## src/rtl/rst_ctrl_pkg.sv

```systemverilog
// Shared constants and state encoding for the register-status-table rename/commit sequencer.
package rst_ctrl_pkg;

  localparam int TAG_W     = 5;
  localparam int ARCH_W    = 5;
  localparam int DEPTH     = 1 << TAG_W;
  localparam int FLUSH_CYC = 2;

  typedef enum logic [1:0] {
    RUN   = 2'd0,
    FLUSH = 2'd1,
    HOLD  = 2'd2
  } ctrl_state_e;

endpackage

```

## src/rtl/tag_ring_ptr.sv

```systemverilog
// Head/tail ROB tag pointers with an extra wrap bit; derives occupancy, full and empty.
module tag_ring_ptr #(
  parameter int TAG_W = rst_ctrl_pkg::TAG_W
) (
  input  logic             clock,
  input  logic             reset,
  input  logic             clear_i,
  input  logic             push_i,
  input  logic             pop_i,
  output logic [TAG_W-1:0] head_o,
  output logic [TAG_W-1:0] tail_o,
  output logic [TAG_W:0]   count_o,
  output logic             full_o,
  output logic             empty_o
);
  import rst_ctrl_pkg::*;

  logic [TAG_W:0] head_q, head_d;
  logic [TAG_W:0] tail_q, tail_d;

  always_comb begin
    head_d = head_q;
    tail_d = tail_q;
    if (clear_i) begin
      head_d = '0;
      tail_d = '0;
    end else begin
      if (push_i) tail_d = tail_q + (TAG_W+1)'(1);
      if (pop_i)  head_d = head_q + (TAG_W+1)'(1);
    end
  end

  always_ff @(posedge clock or posedge reset) begin
    if (reset) begin
      head_q <= '0;
      tail_q <= '0;
    end else begin
      head_q <= head_d;
      tail_q <= tail_d;
    end
  end

  // The wrap bit separates "all slots used" from "no slots used" when indices match.
  assign head_o  = head_q[TAG_W-1:0];
  assign tail_o  = tail_q[TAG_W-1:0];
  assign count_o = tail_q - head_q;
  assign empty_o = (head_q == tail_q);
  assign full_o  = (head_q[TAG_W-1:0] == tail_q[TAG_W-1:0]) && (head_q[TAG_W] != tail_q[TAG_W]);

endmodule

```

## src/rtl/rst_rename_ctrl.sv

```systemverilog
// Rename/commit sequencer: issues rst tag writes on dispatch, tag clears on commit, flush on mispredict.
// Optional stall statistics enabled by defining RST_CTRL_STATS_EN.
module rst_rename_ctrl #(
  parameter int TAG_W     = rst_ctrl_pkg::TAG_W,
  parameter int ARCH_W    = rst_ctrl_pkg::ARCH_W,
  parameter int FLUSH_CYC = rst_ctrl_pkg::FLUSH_CYC
) (
  input  logic              clock,
  input  logic              reset,
  input  logic              disp_req,
  input  logic              disp_has_dest,
  input  logic [ARCH_W-1:0] disp_rd,
  output logic              disp_gnt,
  output logic [TAG_W-1:0]  disp_tag,
  input  logic              cmt_req,
  input  logic              cmt_has_dest,
  output logic              cmt_ack,
  input  logic              mispredict,
  output logic              rst_wen,
  output logic [ARCH_W-1:0] rst_waddr,
  output logic [TAG_W-1:0]  rst_wdata,
  output logic              rst_rb_valid,
  output logic [TAG_W-1:0]  rst_rb_tag,
  output logic              rst_flush,
  output logic              full,
  output logic              empty,
  output logic [TAG_W:0]    count,
  output logic [15:0]       stall_cnt
);
  import rst_ctrl_pkg::*;

  localparam int HC_W = (FLUSH_CYC > 1) ? $clog2(FLUSH_CYC) : 1;

  ctrl_state_e       state_q, state_d;
  logic [HC_W-1:0]   hold_q, hold_d;
  logic [TAG_W-1:0]  head_tag;
  logic              run, flush_go;

  logic              wen_q, wen_d;
  logic [ARCH_W-1:0] waddr_q, waddr_d;
  logic [TAG_W-1:0]  wdata_q, wdata_d;
  logic              rbv_q, rbv_d;
  logic [TAG_W-1:0]  rbtag_q, rbtag_d;
  logic              flush_q;

  tag_ring_ptr #(.TAG_W(TAG_W)) u_ptr (
    .clock   (clock),
    .reset   (reset),
    .clear_i (flush_go),
    .push_i  (disp_gnt),
    .pop_i   (cmt_ack),
    .head_o  (head_tag),
    .tail_o  (disp_tag),
    .count_o (count),
    .full_o  (full),
    .empty_o (empty)
  );

  // Mispredict wins over dispatch and commit in the same cycle.
  assign run      = (state_q == RUN);
  assign flush_go = run & mispredict;
  assign disp_gnt = run & ~mispredict & disp_req & ~full;
  assign cmt_ack  = run & ~mispredict & cmt_req & ~empty;

  always_comb begin
    state_d = state_q;
    hold_d  = hold_q;
    case (state_q)
      RUN:   if (mispredict) state_d = FLUSH;
      FLUSH: begin
        state_d = HOLD;
        hold_d  = '0;
      end
      HOLD: begin
        if (hold_q == HC_W'(FLUSH_CYC - 1)) state_d = RUN;
        else                               hold_d  = hold_q + HC_W'(1);
      end
      default: state_d = RUN;
    endcase
  end

  always_comb begin
    wen_d   = disp_gnt & disp_has_dest;
    waddr_d = wen_d ? disp_rd  : waddr_q;
    wdata_d = wen_d ? disp_tag : wdata_q;
    rbv_d   = cmt_ack & cmt_has_dest;
    rbtag_d = rbv_d ? head_tag : rbtag_q;
  end

  always_ff @(posedge clock or posedge reset) begin
    if (reset) begin
      state_q <= RUN;
      hold_q  <= '0;
      wen_q   <= 1'b0;
      waddr_q <= '0;
      wdata_q <= '0;
      rbv_q   <= 1'b0;
      rbtag_q <= '0;
      flush_q <= 1'b0;
    end else begin
      state_q <= state_d;
      hold_q  <= hold_d;
      wen_q   <= wen_d;
      waddr_q <= waddr_d;
      wdata_q <= wdata_d;
      rbv_q   <= rbv_d;
      rbtag_q <= rbtag_d;
      flush_q <= flush_go;
    end
  end

  assign rst_wen      = wen_q;
  assign rst_waddr    = waddr_q;
  assign rst_wdata    = wdata_q;
  assign rst_rb_valid = rbv_q;
  assign rst_rb_tag   = rbtag_q;
  assign rst_flush    = flush_q;

`ifdef RST_CTRL_STATS_EN
  logic [15:0] stall_q, stall_d;

  always_comb begin
    stall_d = stall_q;
    if (disp_req && !disp_gnt && stall_q != 16'hFFFF) stall_d = stall_q + 16'd1;
  end

  always_ff @(posedge clock or posedge reset) begin
    if (reset) stall_q <= '0;
    else       stall_q <= stall_d;
  end

  assign stall_cnt = stall_q;
`else
  assign stall_cnt = 16'd0;
`endif

endmodule
```

## config.mk

```make
export PLATFORM = asap7
export DESIGN_NAME = rst_rename_ctrl
export DESIGN_NICKNAME = d
export VERILOG_FILES = /design/src/rtl/rst_ctrl_pkg.sv /design/src/rtl/tag_ring_ptr.sv /design/src/rtl/rst_rename_ctrl.sv
export SDC_FILE = /design/constraint.sdc
export NUM_CORES = 1
export LEC_CHECK = 0
export BUFFER_PORTS_ARGS = -buffer_cell BUFx2_ASAP7_75t_R
export CELL_PAD_IN_SITES_DETAIL_PLACEMENT = 1
export CELL_PAD_IN_SITES_GLOBAL_PLACEMENT = 2
export CORE_MARGIN = 1
export CORE_UTILIZATION = 30
export CORNER = WC
export DETAILED_ROUTE_END_ITERATION = 10
export PLACE_DENSITY = 0.88
export SETUP_SLACK_MARGIN = 2.0
export SKIP_CTS_REPAIR_TIMING = 1
export SLEW_MARGIN = 15
export SYNTH_ARGS = -nofsm -noshare
export SYNTH_HDL_FRONTEND = slang
export SYNTH_HIERARCHICAL = 1
export SYNTH_MINIMUM_KEEP_SIZE = 0
export SYNTH_SLANG_ARGS = --single-unit
```

## constraint.sdc

```tcl
# times in ps, capacitances in fF
create_clock -name clock -period 560 [get_ports clock]
set_input_delay 56 -clock clock [delete_from_list [all_inputs] [get_ports clock]]
set_output_delay 56 -clock clock [all_outputs]
set_load 2 [all_outputs]
```

==> results of run 1 <==
-- per-stage QoR --
step	hold WS, ps	std cells	cell area (um2)
6_report	9.388	385	36.84
2_1_floorplan	58.78	266	31.27
3_3_place_gp	101.9	369	35.31
4_1_cts	7.998	377	36.00
5_1_grt	3.203	385	36.84
3_5_place_dp	102.3	369	35.31
-- placed cells by master (no fill, tap or decap), types with 4 or more instances in the layout --
cell,Yosys,layout
DFFASRHQNx1,33,33
OA21x2,15,15
NAND2x1,6,4
OR4x1,4,4
AND4x1,5,5
TIEHIx1,2,33
BUFx2,28,73
AO21x1,5,5
TIELOx1,1,16
XNOR2x2,11,11
AND3x1,12,12
INVx1,33,33
BUFx3,1,4
AND2x2,10,9
XOR2x2,4,4
OR2x2,16,16
OR3x1,5,5
INVx2,8,7
-- area by class of cell --
| type | instances | area share |
|---|---|---|
| Tie cell | 49 | 0.05817 |
| Clock inverter | 1 | 0.001979 |
| Multi-Input combinational cell | 108 | 0.3237 |
| Inverter | 43 | 0.05698 |
| Timing Repair Buffer | 72 | 0.1460 |
| Sequential cell | 33 | 0.3395 |
| Clock buffer | 7 | 0.01662 |
| Tap cell | 72 | 0.05698 |
-- power by group through the flow --
stage,registers [mW],clock network (mW),logic [mW]
global placement,0.0801,0,0.113
detailed placement,0.0807,0,0.114
finish,0.0789,0.0320,0.120
global route,0.0802,0.0346,0.126
CTS,0.0791,0.0329,0.114
floorplan,0.0816,0,0.0795
-- cell families (layout without fill, tap and decap cells) --
kind of cell,after synthesis,count (layout),synth area share
flops,33,33,0.4303
fa+ha+maj,4,4,0.02056
other cells,3,49,0.004514
compound gates,26,26,0.09779
simple gates,63,63,0.1991
buf+inv,76,123,0.1650
xor+xnor,15,15,0.08275
-- worst max-delay path by stage --
stage | to | slack, ps
4_1_cts | cmt_ack | -5
5_1_grt | cmt_ack | -16
6_report | u_ptr/head_q[5]$_DFFE_PP0P_ | -4
3_5_place_dp | u_ptr/head_q[5]$_DFFE_PP0P_ | 7
3_3_place_gp | u_ptr/head_q[5]$_DFFE_PP0P_ | 15
2_1_floorplan | u_ptr/head_q[5]$_DFFE_PP0P_ | -28
-- metal layers --
metal	vias to the layer above	share of wire
M2	1091	0.37
M7	-	0
M1	787	-
M4	35	0.092
M6	0	0
M5	0	0.040
M3	103	0.50
-- flip-flops by register name (all words and copies together), names as in the netlist --
signal        cells
hold_q            1
rst_flush         1
rst_rb_tag        5
rst_rb_valid      1
rst_waddr         5
rst_wdata         5
rst_wen           1
state_q           2
u_ptr/head_q      6
u_ptr/tail_q      6
-- critical path, stage by stage, from the launching register on --
cell         delay [ps]
DFFASRHQNx1         132
INVx4                25
NAND2x2              16
AND4x1               25
AND3x1               27
AND2x2               34
OR3x1                54
NOR2x2               20
INVx1                13
OR3x1                53
OR4x1                63
XOR2x2               53
AND2x2               28
==> results by group, run 1 <==
Worst hold path
  • Cell depth of the worst min-delay path: 2
  • Type of the worst min-delay path: primary input to register
  • HP Start: mispredict
  • Hold path endpoint: state_q[0]$_DFFE_PP0P_

Power
  • Total power per unit cell area: 6257 nW/um2
  • Largest vdd supply drop: 0.001721 V
  • Fraction of power consumed by combinational cells: 0.519
  • Total power after layout: 0.2305 mW
  • Part of the total power dissipated in the clock network: 0.139
  • Switching portion of total power: 0.3631
  • Reg power frac: 0.342
  • Net switching component of the power: 0.08370 mW
  • Leakage dissipation: 423.8 nW
  • Int Power: 0.1464 mW

Global routing
  • Wire length of the first global-routing pass: 970 um
  • GR Layer Usage M2: 0.1163
  • Global routing usage on M4: 0.02210
  • Sum of overflow across all layers after global routing: 0
  • Busiest layer in global routing: M2
  • M3 layer usage reported by global route: 0.1143
  • Maximum number of pins on one net before global-route repair: 13
  • GRT Util Overall: 0.05505
  • Vias in the first global route: 2,031

Floorplan
  • Core area: 95.00 um2
  • I/O pin total: 61
  • Die Ht: 11.84 um
  • Die ar.: 140.3 um2
  • Site row count: 36
  • Starting density of the core: 0.3060
  • Width of the chip: 11.84 um

STA
  • PnR worst setup slack: -3.590 ps
  • Unrepaired setup endpoints after global routing: yes
  • Worst Skew: 7.893 ps
  • Hold Fails Final Rpt: 0
  • Final setup fails: 1
  • Highest clock rate: 1774 MHz
  • Final critical path time including I/O delays and setup: 563.6 ps
  • Relative slew margins: 0.4989
  • Slew @ Worst Pin: 160.3 ps
  • Max-slew violation count: 0
  • Sum of negative setup slack: -3.590 ps
  • Final worst-path cycle share: 1.006

Synth
  • Leading post-synthesis cells by instance count: DFFASRHQNx1 (33), INVx1 (33), BUFx2 (28), OR2x2 (16), OA21x2 (15)
  • Biggest area contributors in the synthesized netlist: DFFASRHQNx1 (43%), BUFx2 (7.0%), XNOR2x2 (6.1%), OA21x2 (5.3%), INVx1 (5.0%)
  • Summed instance area of the synthesized netlist: 29.07 um2
  • Post-Syn Instances: 220
  • Post-synth top area cell: DFFASRHQNx1
  • Number of synthesis warnings: 33
  • Fraction of synthesis flops using an asynchronous set or reset pin: 1.000
  • Fraction of the yosys area taken by sequential cells: 0.4303
  • Count of unique library cells instantiated by Yosys: 29
  • Register bit count reported by yosys: 33
  • Share of the synthesized area in the top cell type: 0.4303
  • Syn_area_per_cell: 0.1322 um2
  • Ys flop type: DFFASRHQNx1

Placed design
  • Setup slack after placement: 6.795 ps
  • Number of port buffers: 44
  • Detailed placement HPWL: 507.5 um
  • Routability-driven placement congestion ratio: 0.5199

CTS
  • Clock root cell: BUFx2
  • Deepest clock path buffer count: 2
  • Count of clock tree sinks: 33
  • Insertion delay of the later-clocked pin in the worst-skew pair: 77 ps
  • TritonCTS clock tree: done
  • Num CTS Buffers: 5
  • Clock slew at reported path FFs: 49 ps
  • Max H-tree Level: 2

Route
  • DRC Markers: 0
  • Vias per cell: 5.236
  • Total detailed-routing wirelength: 632 um
  • Detailed-router iteration count before antenna repair: 2
  • DRC violation total after the first TritonRoute iteration: 40
  • Post-route antenna net violation count: 0
  • Wire per inst: 1.642 um
  • Overall via count from detail_route: 2,016
  • Detailed-routing wirelength on M2: 235 um
  • Routed M4 length: 58 um
  • Routed wire length on M3: 313 um

Worst setup path
  • Type of element launching the critical path: register
  • R2R Path Start: u_ptr/tail_q[4]$_DFFE_PP0P_
  • Data arrival, critical path: 619 ps
  • Type of destination of the critical path: register
  • Reg2Reg Setup Slack: -4 ps
  • Critical path data required time: 615 ps
  • RR Endpoint: u_ptr/head_q[5]$_DFFE_PP0P_
  • Largest fanout of any net on the critical path: 3
  • Worst Reg-to-Reg Cells: 12
  • Crit Path Category: register to register
  • Worst setup path start: u_ptr/tail_q[4]$_DFFE_PP0P_

Job
  • Count of max-cap constraint violations: 0

Layout
  • Area of combinational cells with multiple inputs: 11.93 um2
  • Core utilization of the finished layout: 0.3878
  • Layout net count: 325
  • FILL cells: 628
  • Number of antenna cells inserted: 0
  • Share of post-route cells with drive strength above 1: 0.5080
  • Area overhead of the layout relative to synthesis: 26.73%
  • FF/Latch Area: 12.51 um2

Status
  • Status: finished, violations left
  • Failing checks: negative setup slack
No activity file was read; power rests on OpenSTA's default activity.
==> inputs of run 2 (changes only) <==
--- a/config.mk
+++ b/config.mk
@@ -8,7 +8,7 @@
 export BUFFER_PORTS_ARGS = -buffer_cell BUFx2_ASAP7_75t_R
 export CELL_PAD_IN_SITES_DETAIL_PLACEMENT = 1
 export CELL_PAD_IN_SITES_GLOBAL_PLACEMENT = 2
-export CORE_MARGIN = 1
+export CORE_MARGIN = 3
 export CORE_UTILIZATION = 30
 export CORNER = WC
 export DETAILED_ROUTE_END_ITERATION = 10
==> results by group, run 2 (synthesis results as in run 1) <==
Status
  • Status: finished, violations left
  • Failing checks: negative setup slack

Power
  • Total power after layout: 0.2271 mW (-1.5%)
  • Total power per unit cell area: 6152 nW/um2 (-1.7%)
  • Largest vdd supply drop: 0.001592 V (-7.5%)
  • Leakage dissipation: 430.0 nW (+1.5%)

Layout
  • Share of post-route cells with drive strength above 1: 0.5096 (+0.001567)
  • Layout net count: 328 (+0.92%)
  • Registers with the most flip-flops: u_ptr/head_q x6, u_ptr/tail_q x6
  • Most common cell after layout, fill and taps aside: BUFx2
  • Area overhead of the layout relative to synthesis: 26.98%
  • Most frequent cells in the layout: BUFx2 (73), INVx1 (33), DFFASRHQNx1 (33), TIEHIx1 (33)
  • Number of antenna cells inserted: 0 (unchanged)

Route
  • Vias per cell: 5.391 (+2.9%)
  • Wire per inst: 1.943 um (+18%)
  • Post-route antenna net violation count: 0 (unchanged)
  • Detailed-router iteration count before antenna repair: 2 (unchanged)
  • Routed wire length on M3: 303 um (-3.2%)
  • Total detailed-routing wirelength: 746 um (+18%)
  • Detailed-routing wirelength on M2: 303 um (+29%)
  • Routed M4 length: 99 um (+71%)
  • Overall via count from detail_route: 2,070 (+2.7%)
  • DRC violation total after the first TritonRoute iteration: 30 (-25%)
  • DRC Markers: 0 (unchanged)

CTS
  • Clock root cell: BUFx2
  • Clock slew at reported path FFs: 47 ps (-2 ps)
  • Count of clock tree sinks: 33 (unchanged)
  • TritonCTS clock tree: done
  • Max H-tree Level: 2 (unchanged)
  • Num CTS Buffers: 5 (unchanged)
  • Deepest clock path buffer count: 2 (unchanged)
  • Insertion delay of the later-clocked pin in the worst-skew pair: 76 ps (about the same)

Worst setup path
  • Critical path cell sequence: BUFx3 > INVx4 > NAND2x2 > AND4x1 > AND3x1 > AND2x2 > OR3x1 > NOR2x2 > INVx1 > OR3x1 > OR4x1 > XOR2x2 > AND2x2
  • Type of destination of the critical path: register
  • Largest fanout of any net on the critical path: 3 (unchanged)
  • Type of element launching the critical path: register
  • Data arrival, critical path: 613 ps (-6 ps)
  • Library cell contributing the largest single delay on the critical path: DFFASRHQNx1
  • Critical path's largest stage delay: 108 ps (-25 ps)
  • Critical path data required time: 612 ps (-4 ps)
  • Crit Path Category: register to register

Floorplan
  • Site row count: 35 (-2.8%)
  • Die Ht: 15.84 um (+34%)
  • I/O pin total: 61 (unchanged)
  • Width of the chip: 15.84 um (+34%)
  • Die ar.: 251.0 um2 (+79%)
  • Core area: 92.36 um2 (-2.8%)
  • Starting density of the core: 0.3148 (+0.008744)

STA
  • Relative slew margins: 0.5117 (+0.01273)
  • Highest clock rate: 1783 MHz (+0.51%)
  • Unrepaired setup endpoints after global routing: yes
  • Slew @ Worst Pin: 156.3 ps (-4.075 ps)
  • Final setup fails: 1 (unchanged)
  • Hold Fails Final Rpt: 0 (unchanged)
  • PnR worst setup slack: -0.7464 ps (+2.844 ps)
  • Final critical path time including I/O delays and setup: 560.7 ps (-2.844 ps)
  • Final worst-path cycle share: 1.001 (-0.005079)
  • Worst Skew: 8.395 ps (+0.5022 ps)
  • Max-slew violation count: 0 (unchanged)
  • Hold Slack: 11.02 ps (+1.629 ps)

Job
  • Count of max-cap constraint violations: 0 (unchanged)

Placed design
  • Routability-driven placement congestion ratio: 0.5444 (+4.7%)
  • Detailed placement HPWL: 627.2 um (+24%)
  • Number of port buffers: 44 (unchanged)

Global routing
  • Wire length of the first global-routing pass: 1109 um (+14%)
  • GRT Util Overall: 0.03576 (-0.01929)
  • Sum of overflow across all layers after global routing: 0 (unchanged)
  • Maximum number of pins on one net before global-route repair: 16 (+3)
  • Vias in the first global route: 1,962 (-3.4%)

Worst hold path
  • Type of the worst min-delay path: primary input to register
run 2: cell count changes in the layout (fill, tap and decap cells not counted):
cell	previous run	this run
BUFx8	1	0
BUFx3	4	6
INVx3	2	1
BUFx10	0	1
run 2: path summary, 6_finish.rpt:
kind                                              from                           to  slack, ps  cells past startpoint
max                        u_ptr/tail_q[4]$_DFFE_PP0P_  u_ptr/head_q[5]$_DFFE_PP0P_       -0.7                     13
max reg2reg                u_ptr/tail_q[4]$_DFFE_PP0P_  u_ptr/head_q[5]$_DFFE_PP0P_       -0.7                     13
min                                         mispredict       state_q[0]$_DFFE_PP0P_         11                      2
max in group asynchronous                        reset    rst_rb_tag[1]$_DFFE_PP0P_        412                      4
min reg2reg                  rst_rb_tag[4]$_DFFE_PP0P_    rst_rb_tag[4]$_DFFE_PP0P_        104                      2
min in group asynchronous                        reset     rst_wdata[4]$_DFFE_PP0P_         24                      3
run 2: layer usage:
layer,track usage,part of all wire,vias up
M7,0,0,-
M6,0,0,0
M5,0.01298,0.055,0
M4,0.02634,0.13,28
M3,0.06108,0.41,106
M2,0.07640,0.41,1145
M1,-,-,791
run 2: cell type report:
class / count / area, um2
well taps: 70 / 2.041
fillers: 607 / 55.45
tie cells: 49 / 2.143
inverters: 43 / 2.100
flip-flops and latches: 33 / 12.51
multi-input cells: 108 / 11.93
repair buffers: 75 / 5.628
clock buffers: 6 / 0.5686
run 2: power breakdown:
group | switching, mW | internal [mW]
sequential | 0.00775 | 0.0711
combinational | 0.0581 | 0.0600
clock | 0.0168 | 0.0130
total | 0.0826 | 0.144
run 2: metrics by stage:
step | area (um2) | std cells | util | setup TNS, ps | setup WS (ps)
after global placement | 35.25 | 367 | 0.3817 | 0 | 4.316
final | 36.92 | 384 | 0.3997 | -0.7464 | -0.7464
after detailed placement | 35.25 | 367 | 0.3817 | -3.041 | -3.041
after CTS | 35.82 | 373 | 0.3878 | -24.33 | -16.47
after floorplan | 31.27 | 266 | - | -31.46 | -27.82
after global routing | 36.92 | 384 | 0.3997 | -30.85 | -16.02
run 2: critical path: cells and delay by family, from the launching register on:
family,cells,cell delay [ps]
buffers and inverters,3,69
AND/OR/NAND/NOR,9,309
flip-flops,1,108
XOR/XNOR,1,52
==> inputs of run 3 (changes only) <==
--- a/config.mk
+++ b/config.mk
@@ -5,14 +5,14 @@
 export SDC_FILE = /design/constraint.sdc
 export NUM_CORES = 1
 export LEC_CHECK = 0
-export BUFFER_PORTS_ARGS = -buffer_cell BUFx2_ASAP7_75t_R
 export CELL_PAD_IN_SITES_DETAIL_PLACEMENT = 1
 export CELL_PAD_IN_SITES_GLOBAL_PLACEMENT = 2
 export CORE_MARGIN = 3
-export CORE_UTILIZATION = 30
+export CORE_UTILIZATION = 36
 export CORNER = WC
 export DETAILED_ROUTE_END_ITERATION = 10
-export PLACE_DENSITY = 0.88
+export DONT_BUFFER_PORTS = 1
+export PLACE_DENSITY = 0.89
 export SETUP_SLACK_MARGIN = 2.0
 export SKIP_CTS_REPAIR_TIMING = 1
 export SLEW_MARGIN = 15
==> results by group, run 3 (synthesis results as in run 1) <==
Status
  • Status: finished, violations left
  • Failing checks: negative hold slack, negative setup slack

STA
  • PnR worst setup slack: -0.8028 ps (-0.05640 ps)
  • Highest clock rate: 1783 MHz (about the same)
  • Final worst-path cycle share: 1.001 (about the same)
  • Relative slew margins: 0.4938 (-0.01791)
  • Hold Slack: -1.904 ps (-12.92 ps)
  • Final setup fails: 1 (unchanged)
  • Slew @ Worst Pin: 162.0 ps (+5.731 ps)
  • Unrepaired setup endpoints after global routing: yes
  • Worst Skew: 6.913 ps (-1.482 ps)
  • Hold Fails Final Rpt: 3 (+3)
  • Final critical path time including I/O delays and setup: 560.8 ps (+0.05640 ps)
  • Max-slew violation count: 0 (unchanged)
  • Sum of negative setup slack: -0.8028 ps (-0.05640 ps)

Global routing
  • Maximum number of pins on one net before global-route repair: 22 (+6)
  • Vias in the first global route: 1,744 (-11%)
  • GRT Util Overall: 0.03582 (+0.00005491)
  • Sum of overflow across all layers after global routing: 0 (unchanged)
  • Wire length of the first global-routing pass: 1000 um (-9.8%)

Layout
  • Layout net count: 284 (-13%)
  • Most frequent cells in the layout: INVx1 (33), BUFx2 (33), DFFASRHQNx1 (33), TIEHIx1 (33)
  • Number of antenna cells inserted: 0 (unchanged)
  • Post-Layout Cell Count: 334 (-13%)
  • Registers with the most flip-flops: u_ptr/head_q x6, u_ptr/tail_q x6
  • FILL cells: 508 (-16%)
  • Share of post-route cells with drive strength above 1: 0.4259 (-0.08363)
  • Area overhead of the layout relative to synthesis: 14.49%

Floorplan
  • Die Ht: 14.99 um (-5.4%)
  • Width of the chip: 14.99 um (-5.4%)
  • Starting density of the core: 0.3777 (+0.06289)
  • I/O pin total: 61 (unchanged)
  • Core area: 76.98 um2 (-17%)
  • Site row count: 32 (-8.6%)
  • Die ar.: 224.6 um2 (-11%)

CTS
  • Insertion delay of the later-clocked pin in the worst-skew pair: 75 ps (about the same)
  • Num CTS Buffers: 5 (unchanged)
  • Deepest clock path buffer count: 2 (unchanged)
  • Count of clock tree sinks: 33 (unchanged)
  • Clock root cell: BUFx2
  • TritonCTS clock tree: done
  • Clock slew at reported path FFs: 45 ps (-2 ps)
  • Max H-tree Level: 2 (unchanged)

Worst setup path
  • Data arrival, critical path: 613 ps (about the same)
  • Largest fanout of any net on the critical path: 3 (unchanged)
  • Critical path data required time: 612 ps (about the same)
  • Type of element launching the critical path: register
  • Crit Path Category: register to register
  • Type of destination of the critical path: register

Route
  • Vias per cell: 5.458 (+1.3%)
  • Detailed-routing wirelength on M2: 239 um (-21%)
  • DRC Markers: 0 (unchanged)
  • DRC violation total after the first TritonRoute iteration: 57 (+90%)
  • Routed wire length on M3: 321 um (+5.9%)
  • Post-route antenna net violation count: 0 (unchanged)
  • Wire per inst: 2.051 um (+5.6%)
  • Overall via count from detail_route: 1,823 (-12%)
  • Routed M4 length: 84 um (-15%)
  • Detailed-router iteration count before antenna repair: 4 (+2)
  • Total detailed-routing wirelength: 685 um (-8.2%)

Power
  • Leakage dissipation: 359.6 nW (-16%)
  • Largest vdd supply drop: 0.001514 V (-4.9%)
  • Total power per unit cell area: 6072 nW/um2 (-1.3%)
  • Total power after layout: 0.2021 mW (-11%)

Placed design
  • Detailed placement HPWL: 583.5 um (-7.0%)
  • Routability-driven placement congestion ratio: 0.5200 (-4.5%)
  • Number of port buffers: 0 (-100%)
  • Cell total after placement: 317 (-14%)

Worst hold path
  • Type of the worst min-delay path: primary input to async pin

Job
  • Count of max-cap constraint violations: 0 (unchanged)
-- run 3: stage by stage --
step           hold slack (ps)  utilization  cell area, um2  setup slack [ps]
6_report                -1.904       0.4324           33.29           -0.8028
5_1_grt                 0.4278       0.4324           33.29            -14.30
4_1_cts                 -31.20       0.4214           32.44            -3.117
3_5_place_dp             60.29       0.4140           31.87           0.07117
3_3_place_gp             59.80       0.4140           31.87             7.744
2_1_floorplan            58.78            -           31.27            -27.82
-- run 3: area by class of cell --
cell class	instances	area [um2]	share of cell area
Clock buffer	6	0.5686	0.01708
Inverter	43	2.085	0.06264
Multi-Input combinational cell	108	11.81	0.3548
Sequential cell	33	12.51	0.3758
Tap cell	64	1.866	0.05607
Tie cell	49	2.143	0.06439
Timing Repair Buffer	31	2.304	0.06921
-- run 3: worst paths after layout --
| kind | from | endpoint | slack (ps) | depth (start not counted) |
|---|---|---|---|---|
| hold / removal | reset | rst_wdata[4]$_DFFE_PP0P_ | -2 | 2 |
| setup reg to reg | u_ptr/tail_q[4]$_DFFE_PP0P_ | u_ptr/head_q[5]$_DFFE_PP0P_ | -0.8 | 12 |
| setup / recovery | u_ptr/tail_q[4]$_DFFE_PP0P_ | u_ptr/head_q[5]$_DFFE_PP0P_ | -0.8 | 12 |
| max in group asynchronous | reset | u_ptr/tail_q[1]$_DFFE_PP0P_ | 505 | 2 |
| min in group clock | mispredict | rst_flush$_DFF_PP0_ | 5 | 2 |
| hold reg to reg | rst_waddr[2]$_DFFE_PP0P_ | rst_waddr[2]$_DFFE_PP0P_ | 119 | 2 |
-- run 3: per-layer routing --
metal  GRT usage  vias to the layer above  part of all wire
M1             -                      703                 -
M2       0.06596                      969              0.35
M3       0.07114                      115              0.47
M4       0.02269                       36              0.12
M5       0.01530                        0             0.058
M6             0                        0                 0
M7             0                        -                 0
-- run 3: power by group --
part           switching, mW  internal, mW  total, mW
clock network         0.0166        0.0130     0.0296
registers            0.00766        0.0711     0.0789
logic                 0.0512        0.0422     0.0937
-- run 3: worst max-delay path, cell delays in order, from the launching register on --
cell	delay, ps
DFFASRHQNx1	115
BUFx3	43
NAND2x2	15
AND4x1	25
AND3x1	28
AND2x2	32
OR3x1	53
NOR2x2	18
INVx1	14
OR3x1	46
OR4x1	67
XOR2x2	53
AND2x2	28
